$ cat config.mk
export PLATFORM = asap7
export DESIGN_NAME = mccp_mem_arbiter_flat
export DESIGN_NICKNAME = d
export VERILOG_FILES = /design/src/rtl/mccp_mem_arbiter_if.sv /design/src/rtl/mccp_mem_arbiter.sv /design/src/flat_wrapper.sv
export SDC_FILE = /design/constraint.sdc
export NUM_CORES = 1
export LEC_CHECK = 0
export BUFFER_PORTS_ARGS = -buffer_cell BUFx2_ASAP7_75t_R
export CORE_MARGIN = 0.5
export CORE_UTILIZATION = 45
export CORNER = BC
export DETAILED_ROUTE_END_ITERATION = 8
export GPL_ROUTABILITY_DRIVEN = 1
export MAX_ROUTING_LAYER = M5
export PLACE_DENSITY = 0.84
export SLEW_MARGIN = 20
export SYNTH_ARGS = -nofsm -noshare
export SYNTH_HDL_FRONTEND = slang
export SYNTH_SLANG_ARGS = --single-unit
$ cat constraint.sdc
# times in ps, capacitances in fF
create_clock -name clk -period 310 [get_ports clk]
set_clock_uncertainty 20 [all_clocks]
set_input_delay 46.5 -clock clk [delete_from_list [all_inputs] [get_ports clk]]
set_output_delay 46.5 -clock clk [all_outputs]
set_load 0.5 [all_outputs]
$ cat src/rtl/mccp_mem_arbiter_if.sv
// ---------------------------------------------------------------------------
// mccp_mem_arbiter_if
//   Bundles the core-array side and the single-port RAM side of the shared
//   data-memory arbiter.
//
//   Core side    : core_en, request, wren_core, address_in_cores,
//                  data_in_cores (flattened, core i at [i*WIDTH +: WIDTH]),
//                  response (one-cycle done pulse), data_out_cores.
//   Memory side  : address, data_write, wren, data_read.
//   Status       : busy.
//
//   Modports
//     slave  : the arbiter's view (consumes requests, drives the RAM port).
//     master : the environment's view (core array plus RAM).
// ---------------------------------------------------------------------------
interface mccp_mem_arbiter_if #(
  parameter int WIDTH    = 32,
  parameter int CORE_NUM = 4
);
  logic [CORE_NUM-1:0]       core_en;
  logic [CORE_NUM-1:0]       request;
  logic [CORE_NUM-1:0]       wren_core;
  logic [CORE_NUM*WIDTH-1:0] address_in_cores;
  logic [CORE_NUM*WIDTH-1:0] data_in_cores;
  logic [CORE_NUM-1:0]       response;
  logic [CORE_NUM*WIDTH-1:0] data_out_cores;
  logic [WIDTH-1:0]          address;
  logic [WIDTH-1:0]          data_write;
  logic                      wren;
  logic [WIDTH-1:0]          data_read;
  logic                      busy;

  modport slave (
    input  core_en, request, wren_core, address_in_cores, data_in_cores,
           data_read,
    output response, data_out_cores, address, data_write, wren, busy
  );

  modport master (
    output core_en, request, wren_core, address_in_cores, data_in_cores,
           data_read,
    input  response, data_out_cores, address, data_write, wren, busy
  );
endinterface

$ cat src/rtl/mccp_mem_arbiter.sv
// ---------------------------------------------------------------------------
// mccp_mem_arbiter
//   Grants one of CORE_NUM cores access to the shared single-port data RAM,
//   one access at a time, through a request/response handshake. All outputs
//   are registered.
//
//   Ports
//     clk     : single clock, all logic on posedge.
//     reset   : synchronous, active-high.
//     io_bus  : mccp_mem_arbiter_if.slave (core array + RAM port + busy).
//
//   Parameters
//     WIDTH    : data and address width.
//     CORE_NUM : number of requesting cores (>= 2).
//     IDX_W    : grant index width.
//     READ_LAT : cycles from address issue to valid data_read (>= 1).
//
//   Build option
//     ARB_FIXED_PRIORITY_EN : when defined, the lowest-index eligible core
//     always wins (core 0 can starve the others). Undefined (default):
//     round-robin starting after the last granted core.
//
//   Timing, request first seen in IDLE at cycle T:
//     ISSUE at T+1, write response at T+2, read response at T+2+READ_LAT.
// ---------------------------------------------------------------------------
module mccp_mem_arbiter #(
  parameter int WIDTH    = 32,
  parameter int CORE_NUM = 4,
  parameter int IDX_W    = $clog2(CORE_NUM),
  parameter int READ_LAT = 1
) (
  input  logic                 clk,
  input  logic                 reset,
  mccp_mem_arbiter_if.slave    io_bus
);

  localparam int CNT_W = (READ_LAT > 1) ? $clog2(READ_LAT) : 1;

  typedef enum logic [1:0] {
    ST_IDLE,
    ST_ISSUE,
    ST_WAIT,
    ST_RESP
  } state_t;

  state_t                    r_state;
  state_t                    w_state_next;
  logic [IDX_W-1:0]          r_grant;
  logic [CNT_W-1:0]          r_cnt;
  logic [CORE_NUM-1:0]       r_response;
  logic [CORE_NUM*WIDTH-1:0] r_data_out;
  logic [WIDTH-1:0]          r_address;
  logic [WIDTH-1:0]          r_data_write;
  logic                      r_wren;
  logic                      r_busy;

  logic [CORE_NUM-1:0]       w_elig;
  logic [IDX_W-1:0]          w_win;
  logic                      w_found;

`ifndef ARB_FIXED_PRIORITY_EN
  logic [IDX_W-1:0]          r_last_grant;
  logic [IDX_W-1:0]          w_idx;
`endif

  // Winner selection; only consulted in IDLE.
  // NOTE: every variable assigned in an always_comb gets a default first so
  // no path leaves it unassigned, which would otherwise infer a latch.
  always_comb begin
    w_elig  = io_bus.request & io_bus.core_en;
    w_found = 1'b0;
    w_win   = '0;
`ifdef ARB_FIXED_PRIORITY_EN
    // Descending scan so the lowest set index is the last one written.
    for (int k = CORE_NUM - 1; k >= 0; k--) begin
      if (w_elig[k]) begin
        w_win   = IDX_W'(k);
        w_found = 1'b1;
      end
    end
`else
    w_idx = '0;
    // Search upward from the core after the last grant, wrapping.
    for (int k = 0; k < CORE_NUM; k++) begin
      w_idx = IDX_W'((int'(r_last_grant) + 1 + k) % CORE_NUM);
      if (!w_found && w_elig[w_idx]) begin
        w_win   = w_idx;
        w_found = 1'b1;
      end
    end
`endif
  end

  always_comb begin
    w_state_next = r_state;
    case (r_state)
      ST_IDLE:  if (w_found) w_state_next = ST_ISSUE;
      ST_ISSUE: w_state_next = r_wren ? ST_RESP : ST_WAIT;
      ST_WAIT:  if (r_cnt == '0) w_state_next = ST_RESP;
      ST_RESP:  w_state_next = ST_IDLE;
      default:  w_state_next = ST_IDLE;
    endcase
  end

  // NOTE: sequential state uses non-blocking assignments so every register
  // samples pre-edge values regardless of block evaluation order.
  always_ff @(posedge clk) begin
    if (reset) r_state <= ST_IDLE;
    else       r_state <= w_state_next;
  end

  // NOTE: r_data_out is a bank of per-core result registers, not a RAM, so
  // clearing it on reset is cheap and gives cores a defined initial value.
  always_ff @(posedge clk) begin
    if (reset) begin
      r_grant      <= '0;
      r_cnt        <= '0;
      r_response   <= '0;
      r_data_out   <= '0;
      r_address    <= '0;
      r_data_write <= '0;
      r_wren       <= 1'b0;
      r_busy       <= 1'b0;
`ifndef ARB_FIXED_PRIORITY_EN
      r_last_grant <= IDX_W'(CORE_NUM - 1);
`endif
    end else begin
      // Pulses default low; address/data_write hold between accesses.
      r_response <= '0;
      r_wren     <= 1'b0;
      r_busy     <= (w_state_next != ST_IDLE);
      case (r_state)
        ST_IDLE: begin
          // The RAM-port registers double as the latched request, so later
          // changes on the core inputs cannot disturb the access.
          if (w_found) begin
            r_grant      <= w_win;
            r_address    <= io_bus.address_in_cores[w_win*WIDTH +: WIDTH];
            r_data_write <= io_bus.data_in_cores[w_win*WIDTH +: WIDTH];
            r_wren       <= io_bus.wren_core[w_win];
          end
        end
        ST_ISSUE: begin
`ifndef ARB_FIXED_PRIORITY_EN
          r_last_grant <= r_grant;
`endif
          r_cnt <= CNT_W'(READ_LAT - 1);
          if (r_wren) r_response[r_grant] <= 1'b1;
        end
        ST_WAIT: begin
          if (r_cnt == '0) begin
            r_data_out[r_grant*WIDTH +: WIDTH] <= io_bus.data_read;
            r_response[r_grant]                <= 1'b1;
          end else begin
            r_cnt <= r_cnt - 1'b1;
          end
        end
        default: ;
      endcase
    end
  end

  assign io_bus.response       = r_response;
  assign io_bus.data_out_cores = r_data_out;
  assign io_bus.address        = r_address;
  assign io_bus.data_write     = r_data_write;
  assign io_bus.wren           = r_wren;
  assign io_bus.busy           = r_busy;

endmodule

$ cat src/flat_wrapper.sv
// flat-port wrapper written by rule: the top's interface ports become plain ports
module mccp_mem_arbiter_flat 
#(
  parameter int WIDTH    = 32,
  parameter int CORE_NUM = 4,
  parameter int IDX_W    = $clog2(CORE_NUM),
  parameter int READ_LAT = 1
)
  (clk, reset, io_bus_core_en, io_bus_request, io_bus_wren_core, io_bus_address_in_cores, io_bus_data_in_cores, io_bus_data_read, io_bus_response, io_bus_data_out_cores, io_bus_address, io_bus_data_write, io_bus_wren, io_bus_busy);
  mccp_mem_arbiter_if #(.WIDTH(WIDTH), .CORE_NUM(CORE_NUM)) io_bus_i ();
  input  logic clk;
  input  logic reset;
  input wire logic [$bits(io_bus_i.core_en)-1:0] io_bus_core_en;
  input wire logic [$bits(io_bus_i.request)-1:0] io_bus_request;
  input wire logic [$bits(io_bus_i.wren_core)-1:0] io_bus_wren_core;
  input wire logic [$bits(io_bus_i.address_in_cores)-1:0] io_bus_address_in_cores;
  input wire logic [$bits(io_bus_i.data_in_cores)-1:0] io_bus_data_in_cores;
  input wire logic [$bits(io_bus_i.data_read)-1:0] io_bus_data_read;
  output wire logic [$bits(io_bus_i.response)-1:0] io_bus_response;
  output wire logic [$bits(io_bus_i.data_out_cores)-1:0] io_bus_data_out_cores;
  output wire logic [$bits(io_bus_i.address)-1:0] io_bus_address;
  output wire logic [$bits(io_bus_i.data_write)-1:0] io_bus_data_write;
  output wire logic [$bits(io_bus_i.wren)-1:0] io_bus_wren;
  output wire logic [$bits(io_bus_i.busy)-1:0] io_bus_busy;
  assign io_bus_i.core_en = io_bus_core_en;
  assign io_bus_i.request = io_bus_request;
  assign io_bus_i.wren_core = io_bus_wren_core;
  assign io_bus_i.address_in_cores = io_bus_address_in_cores;
  assign io_bus_i.data_in_cores = io_bus_data_in_cores;
  assign io_bus_i.data_read = io_bus_data_read;
  assign io_bus_response = io_bus_i.response;
  assign io_bus_data_out_cores = io_bus_i.data_out_cores;
  assign io_bus_address = io_bus_i.address;
  assign io_bus_data_write = io_bus_i.data_write;
  assign io_bus_wren = io_bus_i.wren;
  assign io_bus_busy = io_bus_i.busy;
  mccp_mem_arbiter #(.WIDTH(WIDTH), .CORE_NUM(CORE_NUM), .IDX_W(IDX_W), .READ_LAT(READ_LAT)) u_core (.clk(clk), .reset(reset), .io_bus(io_bus_i));
endmodule
; ---- Word-level counts from Yosys, hierarchy flattened
; Cells that the tools add are included.
[totals]
ff_bits = 205
input_bits = 302
out_inout_bits = 198
wordCells = 77
[op_classes]
addsub = 6
order_cmp = 7
n_eq_ne = 3
shifts = 4
n_mux = 30
bitwise = 4
n_reduce_logical = 13
[ops]
columns = cell, n
row1 = indexed part select 128 x 8 -> 32 bit, 2
row2 = bitwise mux 128 bit, 1
row3 = "variable shift 32 x 34 -> 128 bit, first input constant", 1
row4 = indexed part select 32 x 34 -> 128 bit, 1
row5 = negator 7 -> 34 bit, 1
row6 = "less-than comparator 2 x 3 -> 1 bit, second input constant", 6
row7 = two-way mux 1 bit, 12
row8 = two-way mux 2 bit, 6
row9 = binary-select mux 1 bit (select 2 bit), 5
row10 = two-way mux 4 bit, 2
row11 = one-hot mux 2 bit (4 select lines), 1
row12 = one-hot mux 4 bit (2 select lines), 1
row13 = "adder 2 x 1 -> 2 bit, second input constant", 2
row14 = "adder 2 bit, second input constant", 2
row15 = bitwise AND 4 bit, 1
row16 = "== test 2 bit, second input constant", 2
row17 = logical AND 1 bit, 4
row18 = AND reduction 2 bit, 2
row19 = nonzero test 2 bit, 2
row20 = zero test 1 bit, 3
row21 = NOT 1 bit, 3
row22 = OR reduction 3 bit, 1
row23 = demux 1 bit (select 2 bit), 1
row24 = "== test 2 x 1 -> 1 bit, second input constant", 1
row25 = other kinds (4), 4

; ---- Depth between registers and ports, before layout
; Gate-level depths: netlist of the first run.
[logic_depth]
ltp_word = 16
ltp_mapped = 8
depth_no_buf = 6

; ---- Least setup slack after synthesis of the first run
; No wires, ideal clock.
[synth_path]
kind = flip-flop to flip-flop
startpoint = register u_core.r_state[1]
endpoint = register u_core.r_data_out[104], in the netlist u_core.io_bus.data_out_cores[104]
t_arrival_ps = 189.8
slack_ps = 85.0
path_stages_with_launch = 8
path_buffers = 2
period_less_slack_ps = 225.0
path_cell_list = DFFHQNx1 -> INVx1 -> NAND2x1 -> OR3x1 -> BUFx2 -> BUFx2 -> NAND2x1 -> OA211x2
[synth_via]
elab_chain_cells = 2
[synth_rtl]
columns = element, line_no
row1 = start: declaration, mccp_mem_arbiter.sv:46  ; state_t r_state;
row2 = start signal: assignment, mccp_mem_arbiter.sv:109  ; else r_state <= w_state_next;
row3 = == test 2 bit, mccp_mem_arbiter.sv:132  ; case (r_state)
row4 = AND reduction 2 bit (no source line), --
row5 = end signal: indexed assignment, mccp_mem_arbiter.sv:152  ; r_data_out[r_grant*WIDTH +: WIDTH] <= io_bus.data_read;
row6 = end: declaration, mccp_mem_arbiter.sv:51  ; logic [CORE_NUM*WIDTH-1:0] r_data_out;
; Every way passes these cells.
; A chain may end at the register's enable or synchronous reset.

; ---- Final worst setup path of the first run
[layout_path]
startpoint = register u_core.r_last_grant[0]
endpoint = register u_core.r_address[26], in the netlist u_core.io_bus.address[26]
[layout_via]
elab_chain_cells = 14
word_cells_on_any_way = 28
cone_classes = add/sub: 4 / shift: 1 / mux: 16 / reduce/logical: 7
[layout_rtl]
columns = element, line_no
row1 = start: declaration, mccp_mem_arbiter.sv:62  ; logic [IDX_W-1:0] r_last_grant;
row2 = start signal: assignment, mccp_mem_arbiter.sv:125  ; r_last_grant <= IDX_W'(CORE_NUM - 1);
row3 = start signal: assignment, mccp_mem_arbiter.sv:145  ; r_last_grant <= r_grant;
row4 = adder 2 x 1 -> 2 bit (*), mccp_mem_arbiter.sv:85  ; w_idx = IDX_W'((int'(r_last_grant) + 1 + k) % CORE_NUM);
row5 = branches (longest 13 deep; another with adder 2 bit), --
row6 = end signal: assignment, mccp_mem_arbiter.sv:138  ; r_address <= io_bus.address_in_cores[w_win*WIDTH +: WIDTH];
row7 = end: declaration, mccp_mem_arbiter.sv:52  ; logic [WIDTH-1:0] r_address;
; Mark *: on every way between the ends. The select of a mux whose other input is x is not followed.

==> results of run 1 <==
## power by group
| group | switching [mW] | internal, mW |
|---|---|---|
| combinational | 0.566 | 0.627 |
| sequential | 0.0919 | 1.20 |
| clock | 0.381 | 0.476 |
| total | 1.04 | 2.30 |
## worst register-to-register path, stage by stage (launching register included)
cell      delay, ps
DFFHQNx1         52
AO31x2           25
NOR2x1            8
OR3x2            33
BUFx6f           25
AND2x2           66
OR4x1            26
AND4x2           14
BUFx2            13
## per-stage QoR
stage / cells / hold slack, ps / setup slack, ps / util (%)
after CTS: 2202 / 0.06430 / 47.07 / 64.65
after floorplan: 1288 / 21.83 / 84.96 / -
after detailed placement: 1841 / 23.40 / 43.34 / 55.96
after global routing: 2238 / 0.001617 / 32.51 / 65.42
after global placement: 1841 / 22.79 / 45.08 / 55.96
final: 2238 / 2.797 / 24.70 / 65.42
## cell type report
cell class	instances	area [sq um]
fillers	1293	117.6
clock buffers	40	5.905
inverters	206	9.025
multi-input cells	769	78.37
clock inverters	2	0.3937
flip-flops and latches	204	59.49
well taps	136	3.966
repair buffers	881	65.32
## Yosys cell counts (2+ instances only)
cell type  instances  area [sq um]
AND2x2           117         10.24
BUFx2             73         5.322
OA211x2          130         15.16
AND4x1             9        0.9185
OR4x1             37         3.776
AND4x2            28         3.266
OR3x1             43         3.762
OR2x2              2        0.1750
AO21x1           125         10.94
BUFx4f             3        0.3499
NAND2x1          171         14.96
AOI221x1          27         5.511
AOI22x1            3        0.4374
OAI21x1           54         6.299
AND3x1             6        0.5249
NOR2x1             4        0.3499
AOI21x1            2        0.2333
BUFx6f             7         1.021
INVx1            206         9.010
DFFHQNx1         204         59.49
BUFx3             26         2.274
## cell families after synthesis
family / after synthesis / share of synthesized area [%]
AO/OA/AOI/OAI: 346 / 25.26
buffers and inverters: 315 / 11.54
flip-flops: 204 / 38.19
AND/OR/NAND/NOR: 423 / 25.01
## routing by layer
metal / up-vias / routed length (um) / share of wire [%]
M4: 341 / 724 / 14
M6: 0 / 0 / 0
M1: 5899 / - / -
M7: - / 0 / 0
M5: 0 / 364 / 7.0
M2: 8215 / 1538 / 30
M3: 1611 / 2537 / 49
## worst max path at each step
stage,from,slack [ps],end,depth (start not counted)
2_1_floorplan,u_core.r_state[1]$_SDFF_PP0_,85,u_core.io_bus.data_out_cores[104]$_SDFFE_PP0P_,7
3_3_place_gp,io_bus_request[1],45,u_core.io_bus.data_write[21]$_SDFFE_PP0P_,8
3_5_place_dp,io_bus_request[1],43,u_core.io_bus.data_write[21]$_SDFFE_PP0P_,8
4_1_cts,u_core.r_last_grant[0]$_SDFFE_PP1P_,47,u_core.io_bus.address[26]$_SDFFE_PP0P_,8
5_1_grt,u_core.r_last_grant[0]$_SDFFE_PP1P_,33,u_core.io_bus.address[26]$_SDFFE_PP0P_,8
6_report,u_core.r_last_grant[0]$_SDFFE_PP1P_,25,u_core.io_bus.address[26]$_SDFFE_PP0P_,8
## registers in the layout, summed over array words and instances, names as in the netlist
register                      cells
u_core.io_bus.data_out_cores    128
u_core.io_bus.wren                1
u_core.io_bus.data_write         32
u_core.io_bus.busy                1
u_core.r_grant                    2
u_core.r_last_grant               2
u_core.io_bus.address            32
u_core.r_state                    2
u_core.io_bus.response            4
## cell usage in the layout (no fill, tap or decap), drive strengths merged
cell and n:
AND2 118, AND3 6, AND4 37, AO21 126
AO221 1, AO31 1, AO32 1, AOI21 2
AOI22 3, AOI221 27, BUF 921, CKINVDC 1
DFFHQN 204, INV 207, NAND2 172, NAND3 2
NOR2 5, OA211 130, OA222 1, OAI21 54
OR2 2, OR3 44, OR4 37
## what timing repair did
item	4_1_cts	5_1_grt
resized for setup	0	0
setup endpoints to repair	0	0
hold buffers	319	36
hold endpoints to repair	189	56
==> results_dict.tcl, run 1 <==
set metrics [dict create \
    yosys_register_bits 204 \
    fin_area_sq_um 222.5 \
    placed_area_sq_um 190.3 \
    final-hold-violation-count 0 \
    wl_um 5165 \
    wl_per_cell_um 2.308 \
    port_buffers 499 \
    cp-start-kind "flop" \
    cp_max_fo 74 \
    ir_drop_uv 4454 \
    grt_pass1_wl_um 7668 \
    cts_tree "done" \
    grt-busiest-layer "M3" \
    path_buf_inv 2 \
    status "complete, no violations" \
    grt_pass1_vias 15130 \
    synth.net_count 1590 \
    crit_required_ps 358 \
    min_to "u_core.io_bus.data_out_cores[110]$_SDFFE_PP0P_" \
    die_h_um 19.61 \
    max_freq_mhz 3505 \
    fin_nets 2388 \
    grt_use_m4_pct 5.947 \
    drv_slew 0 \
    min_path_type "in2reg" \
    grt_usage_pct 19.88 \
    path_clk_slew_ps 13 \
    cts_made_buffers 24 \
    die_w_um 19.61 \
    synth_warnings 1 \
    synth_cell_types 32 \
    avgSynthCellArea_sq_um 0.1209 \
    cts_setup_buffers 0 \
    die_area_sq_um 384.4 \
    syn_area_sq_um 155.8 \
    power_density_mw_per_mm2 15020 \
    antenna_left 0 \
    period_share_pct 92.03 \
    worstReg2RegStart "u_core.r_last_grant[0]$_SDFFE_PP1P_" \
    ff2ff_path_depth 8 \
    worstHoldPathCells 4 \
    cts_buffer_depth 3 \
    route.vias.total 16070 \
    drc 0 \
    clock_sinks 204 \
    cts_htree_levels 1 \
    root_buffer "BUFx4" \
    reg2reg_setup_slack_ps 25 \
    grt_max_degree 116 \
    worstPathArrival_ps 333 \
    synth_ff_type "DFFHQNx1" \
    async_reset_ff_share_pct 0 \
    grt_overflow 0 \
    initial_core_util_pct 45.81 \
    viasPerCell 7.179 \
    gr-usage-m3_pct 31.89 \
    path_class "reg2reg" \
    drive_gt1_share_pct 57.71 \
    fin_setup_tns_ps 0 \
    netlist_instances 1288 \
    clk_latency_ps 72 \
    reg2reg_to "u_core.io_bus.address[26]$_SDFFE_PP0P_" \
    max_cap_violations 0 \
    critPathTopFamily "simple AND/OR/NAND/NOR gates" \
    max_stage_delay_ps 52 \
    worst_pin_slew_ps 171.3 \
    antenna_cells 0 \
    min_from "io_bus_data_read[14]" \
    dp_hpwl_um 3048 \
    total_power_mw 3.341 \
    std_cell_rows 68 \
    critical_path.slowest_cell "DFFHQNx1" \
    drtIter0Drc 350 \
    m2_usage_pct 30.42 \
    cp-end-kind "flop" \
    rsz0062_at_grt "false" \
    worstPathCellList "AO31x2 > NOR2x1 > OR3x2 > BUFx6f > AND2x2 > OR4x1 > AND4x2 > BUFx2" \
    dr.pass1.iters 4 \
    ys_seq_area_share_pct 38.19 \
    area_growth_pct 42.81 \
    post-route-min-period_ps 285.3 \
    setup_viol 0 \
    core_sq_um 340.1 \
    slew_headroom_pct 46.48 \
    p_leak_nw 140.0 \
    ioPinCount 500 \
    gp_congestion 0.6725 \
]
Power figures use the tool's default switching activity.
==> run 2: changes to the inputs <==
BUFFER_PORTS_ARGS = unset   (was -buffer_cell BUFx2_ASAP7_75t_R)
DONT_BUFFER_PORTS = 1   (was unset)
PLACE_DENSITY = 0.71   (was 0.84)
REMOVE_ABC_BUFFERS = 1   (was unset)
==> run 2 against run 1 <==
The flow now finishes with violations (setup timing); critical path type unchanged; flip-flop and latch count unchanged; largest cell class unchanged; die area unchanged; utilization fell by 8.4 points.
==> results_dict.tcl, run 2 (synthesis gave the netlist of run 1 again) <==
set metrics [dict create \
    cp_max_fo 55 \
    cts_made_buffers 24 \
    total_power_mw 3.206 \
    clk_latency_ps 71 \
    path_class "reg2reg" \
    viasPerCell 7.340 \
    die_w_um 19.61 \
    post-route-min-period_ps 314.1 \
    cp-start-kind "flop" \
    violations "setup timing" \
    antenna_cells 0 \
    grt_pass1_wl_um 6116 \
    root_buffer "BUFx4" \
    dr.pass1.iters 4 \
    std_cell_rows 68 \
    power_frac_clock_pct 26.5 \
    largest_reg_flops 128 \
    comb_power_share_pct 33.3 \
    gp_congestion 0.6992 \
    dp_hpwl_um 2719 \
    final.setup.worst_slack_ps -4.148 \
    p_int_mw 2.240 \
    setup_viol 4 \
    wl_per_cell_um 2.340 \
    ir_drop_uv 4757 \
    p_leak_nw 120.8 \
    status "complete, but fails checks" \
    grt_max_degree 70 \
    clock_sinks 204 \
    die_area_sq_um 384.4 \
    cts_tree "done" \
    drtIter0Drc 239 \
    area_growth_pct 24.53 \
    max_cap_violations 0 \
    max_freq_mhz 3183 \
    final-hold-violation-count 0 \
    worst_pin_slew_ps 192.2 \
    drc 0 \
    grt_pass1_vias 12060 \
    power_density_mw_per_mm2 16530 \
    period_share_pct 101.3 \
    initial_core_util_pct 45.81 \
    antenna_left 0 \
    core_sq_um 340.1 \
    final_cell_mix "464 x BUFx2, 205 x INVx1, 204 x DFFHQNx1, 171 x NAND2x1, 130 x OA211x2" \
    die_h_um 19.61 \
    path_clk_slew_ps 13 \
    route.vias.total 13550 \
    stdcell_count 1846 \
    cp-end-kind "flop" \
    final_common_cell "BUFx2" \
    wl_um 4320 \
    switchingPower_mw 0.9654 \
    cts_setup_buffers 0 \
    drive_gt1_share_pct 48.01 \
    rsz0062_at_grt "false" \
    reg2reg_setup_slack_ps -4 \
    ioPinCount 500 \
    fin_nets 1999 \
    dp_cells 1348 \
    dp_slack_ps 61.80 \
    switching_share_pct 30.11 \
    grt_overflow 0 \
    drv_slew 0 \
    slew_headroom_pct 39.94 \
    cts_buffer_depth 3 \
    pwr-share-seq_pct 40.2 \
    worstPathArrival_ps 360 \
    port_buffers 0 \
    crit_required_ps 356 \
    fin_setup_tns_ps -7.876 \
    cts_htree_levels 1 \
    grt_usage_pct 15.74 \
    min_path_type "in2reg" \
]
run 2: cell types whose count changed in the layout (fill, tap and decap cells not counted):
cell	before	now
BUFx12	3	4
BUFx3	15	20
INVx3	1	0
CKINVDCx5p33	1	0
BUFx4f	4	5
BUFx6f	12	13
BUFx2	862	464
run 2: path summary, 6_finish.rpt:
path                                                           from                                      to  depth (start not counted)
worst max-delay path            u_core.r_last_grant[0]$_SDFFE_PP1P_  u_core.io_bus.address[25]$_SDFFE_PP0P_                          9
worst max register to register  u_core.r_last_grant[0]$_SDFFE_PP1P_  u_core.io_bus.address[25]$_SDFFE_PP0P_                          9
worst min register to register       u_core.r_grant[1]$_SDFFE_PP0P_    u_core.io_bus.response[0]$_SDFF_PP0_                          1
worst min-delay path                              io_bus_core_en[0]           u_core.io_bus.busy$_SDFF_PP0_                          5
run 2: power by group through the flow:
stage / Clock, mW / Sequential [mW] / Combinational (mW)
2_1_floorplan: 0 / 1.31 / 0.732
3_3_place_gp: 0 / 1.32 / 0.769
3_5_place_dp: 0 / 1.32 / 0.773
4_1_cts: 0.851 / 1.29 / 0.918
5_1_grt: 0.884 / 1.29 / 1.11
6_report: 0.850 / 1.29 / 1.07
run 2: stage by stage:
stage / hold slack (ps) / util (%) / cell area [sq um]
floorplan: 21.83 / - / 146.8
global placement: 23.44 / 45.43 / 154.5
detailed placement: 23.94 / 45.43 / 154.5
CTS: -29.19 / 53.21 / 180.9
global route: -0.8184 / 57.04 / 194.0
finish: 3.954 / 57.04 / 194.0
run 2: routing by layer:
layer / GRT usage, % / routed length, um
M6: - / 0
M4: 4.902 / 617
M5: 3.756 / 224
M2: 27.46 / 1418
M7: - / 0
M3: 23.25 / 2060
run 2: final cells by class:
| class | instances | area, sq um |
|---|---|---|
| multi-input combinational | 769 | 78.37 |
| inverter | 206 | 9.025 |
| tap | 136 | 3.966 |
| sequential | 204 | 59.49 |
| timing repair buffer | 492 | 37.11 |
| clock buffer | 39 | 6.036 |
| fill | 1422 | 146.1 |
run 2: timing repair:
item,in CTS,in global routing
hold endpoints to repair,202,69
setup endpoints to repair,0,0
gates resized for setup,0,0
hold buffers,280,179
run 2: critical path: stages, from the launching register on:
cell      delay (ps)
DFFHQNx1          48
AO32x1            31
AOI22x1           25
NAND2x2           11
BUFx6f            20
OAI21x1           28
BUFx2             19
AOI221x1          13
BUFx2             20
BUFx2             13
==> run 3: changes to the inputs <==
CORE_ASPECT_RATIO = 0.9   (was unset)
==> run 3 against run 2 <==
The run still ends with setup timing unresolved; via count is 4.5% higher; sequential power is essentially flat; power down 0.49%; non-clock buffer count increased by 65; register-to-register slack is essentially flat; first-iteration DRC count up 1.3%; final area rose by 2.0%; setup slack worse by 0.10 ps.
==> results_dict.tcl, run 3 (synthesis gave the netlist of run 1 again) <==
set metrics [dict create \
    drv_slew 0 \
    placed_area_sq_um 154.2 \
    cts_tree "done" \
    cp-end-kind "flop" \
    wl_m3_um 2100 \
    drt-m2-wl_um 1486 \
    viasPerCell 7.441 \
    dp_hpwl_um 2735 \
    die_area_sq_um 384.4 \
    worstPathArrival_ps 362 \
    drc 0 \
    ir_drop_uv 5349 \
    min_path_type "in2reg" \
    root_buffer "BUFx4" \
    cp-start-kind "flop" \
    cts_setup_buffers 0 \
    cts_made_buffers 24 \
    violations "setup timing" \
    cts_buffer_depth 3 \
    rsz0062_at_grt "false" \
    drtIter0Drc 242 \
    initial_core_util_pct 45.41 \
    setup_viol 8 \
    dr.pass1.iters 4 \
    final_cell_mix "530 x BUFx2, 205 x INVx1, 204 x DFFHQNx1, 171 x NAND2x1, 130 x OA211x2" \
    ioPinCount 500 \
    worst_pin_slew_ps 152.5 \
    antenna_cells 0 \
    max_freq_mhz 3182 \
    largest_reg_flops 128 \
    die_h_um 18.65 \
    grt_pass1_vias 12100 \
    clock_sinks 204 \
    fin_nets 2064 \
    wl_um 4534 \
    area_growth_pct 27.08 \
    cp_max_fo 71 \
    fillCellCount 1408 \
    cts_htree_levels 1 \
    fin_setup_tns_ps -23.52 \
    grt_usage_pct 16.09 \
    final.setup.worst_slack_ps -4.249 \
    core_sq_um 343.1 \
    crit_required_ps 358 \
    slew_headroom_pct 52.35 \
    period_share_pct 101.4 \
    drive_gt1_share_pct 49.86 \
    status "complete, but fails checks" \
    max_cap_violations 0 \
    route.vias.total 14160 \
    final_common_cell "BUFx2" \
    holdWs_ps 3.589 \
    port_buffers 0 \
    total_power_mw 3.190 \
    clk_latency_ps 73 \
    wl_m4_um 675 \
    grt_pass1_wl_um 6252 \
    post-route-min-period_ps 314.2 \
    antenna_left 0 \
    grt_overflow 0 \
    fin_area_sq_um 198.0 \
    gp_congestion 0.6954 \
    power_density_mw_per_mm2 16120 \
    path_class "reg2reg" \
    topRoutingLayerUsed "M5" \
    wl_per_cell_um 2.383 \
    final-hold-violation-count 0 \
    p_leak_nw 124.0 \
    std_cell_rows 65 \
    die_w_um 20.61 \
    grt_max_degree 72 \
    path_clk_slew_ps 12 \
    fin_util_pct 57.70 \
]
run 3: cell count changes in the layout (fill, tap and decap cells not counted), sizes merged:
cell,delta
BUF,+63
run 3: final timing paths:
check	slack, ps	end	startpoint	cells past startpoint
max	-4	u_core.io_bus.address[7]$_SDFFE_PP0P_	u_core.r_last_grant[0]$_SDFFE_PP1P_	9
max reg2reg	-4	u_core.io_bus.address[7]$_SDFFE_PP0P_	u_core.r_last_grant[0]$_SDFFE_PP1P_	9
min	4	u_core.io_bus.address[11]$_SDFFE_PP0P_	io_bus_address_in_cores[75]	4
min reg2reg	22	u_core.io_bus.response[1]$_SDFF_PP0_	u_core.r_grant[1]$_SDFFE_PP0P_	1
run 3: through the flow:
stage | std cells | setup slack (ps)
after floorplan | 1179 | -141.8
after global placement | 1342 | 56.45
after detailed placement | 1342 | 54.30
after CTS | 1656 | 52.73
after global routing | 1903 | 3.991
final | 1903 | -4.249
run 3: what timing repair did:
item	CTS	global route
endpoints found under the hold margin	204	64
resized for setup	0	0
hold buffers	277	247
run 3: critical path, cell delays in order (launching register included):
cell and delay, ps:
DFFHQNx1 48, NAND3x1 21, NOR2x1 10, OR3x2 37
BUFx6f 23, AND2x2 37, OR4x1 27, BUFx2 14
AND4x1 11, BUFx2 13
run 3: per-layer routing:
layer | GRT usage (%) | vias to the layer above
M1 | - | 5246
M2 | 28.26 | 7212
M3 | 23.46 | 1413
M4 | 5.294 | 289
M5 | 3.693 | 0
M6 | - | 0
M7 | - | -
run 3: cell type report:
| type | instances | area (sq um) | share of cell area [%] |
|---|---|---|---|
| repair buffers | 557 | 41.73 | 21.08 |
| clock buffers | 37 | 5.555 | 2.806 |
| flip-flops and latches | 204 | 59.49 | 30.05 |
| well taps | 130 | 3.791 | 1.915 |
| inverters | 206 | 9.025 | 4.559 |
| multi-input cells | 769 | 78.37 | 39.59 |
run 3: where the power goes:
| part | total (mW) | internal (mW) | switching (mW) |
|---|---|---|---|
| clock network | 0.798 | 0.443 | 0.355 |
| registers | 1.29 | 1.20 | 0.0909 |
| logic | 1.10 | 0.574 | 0.528 |
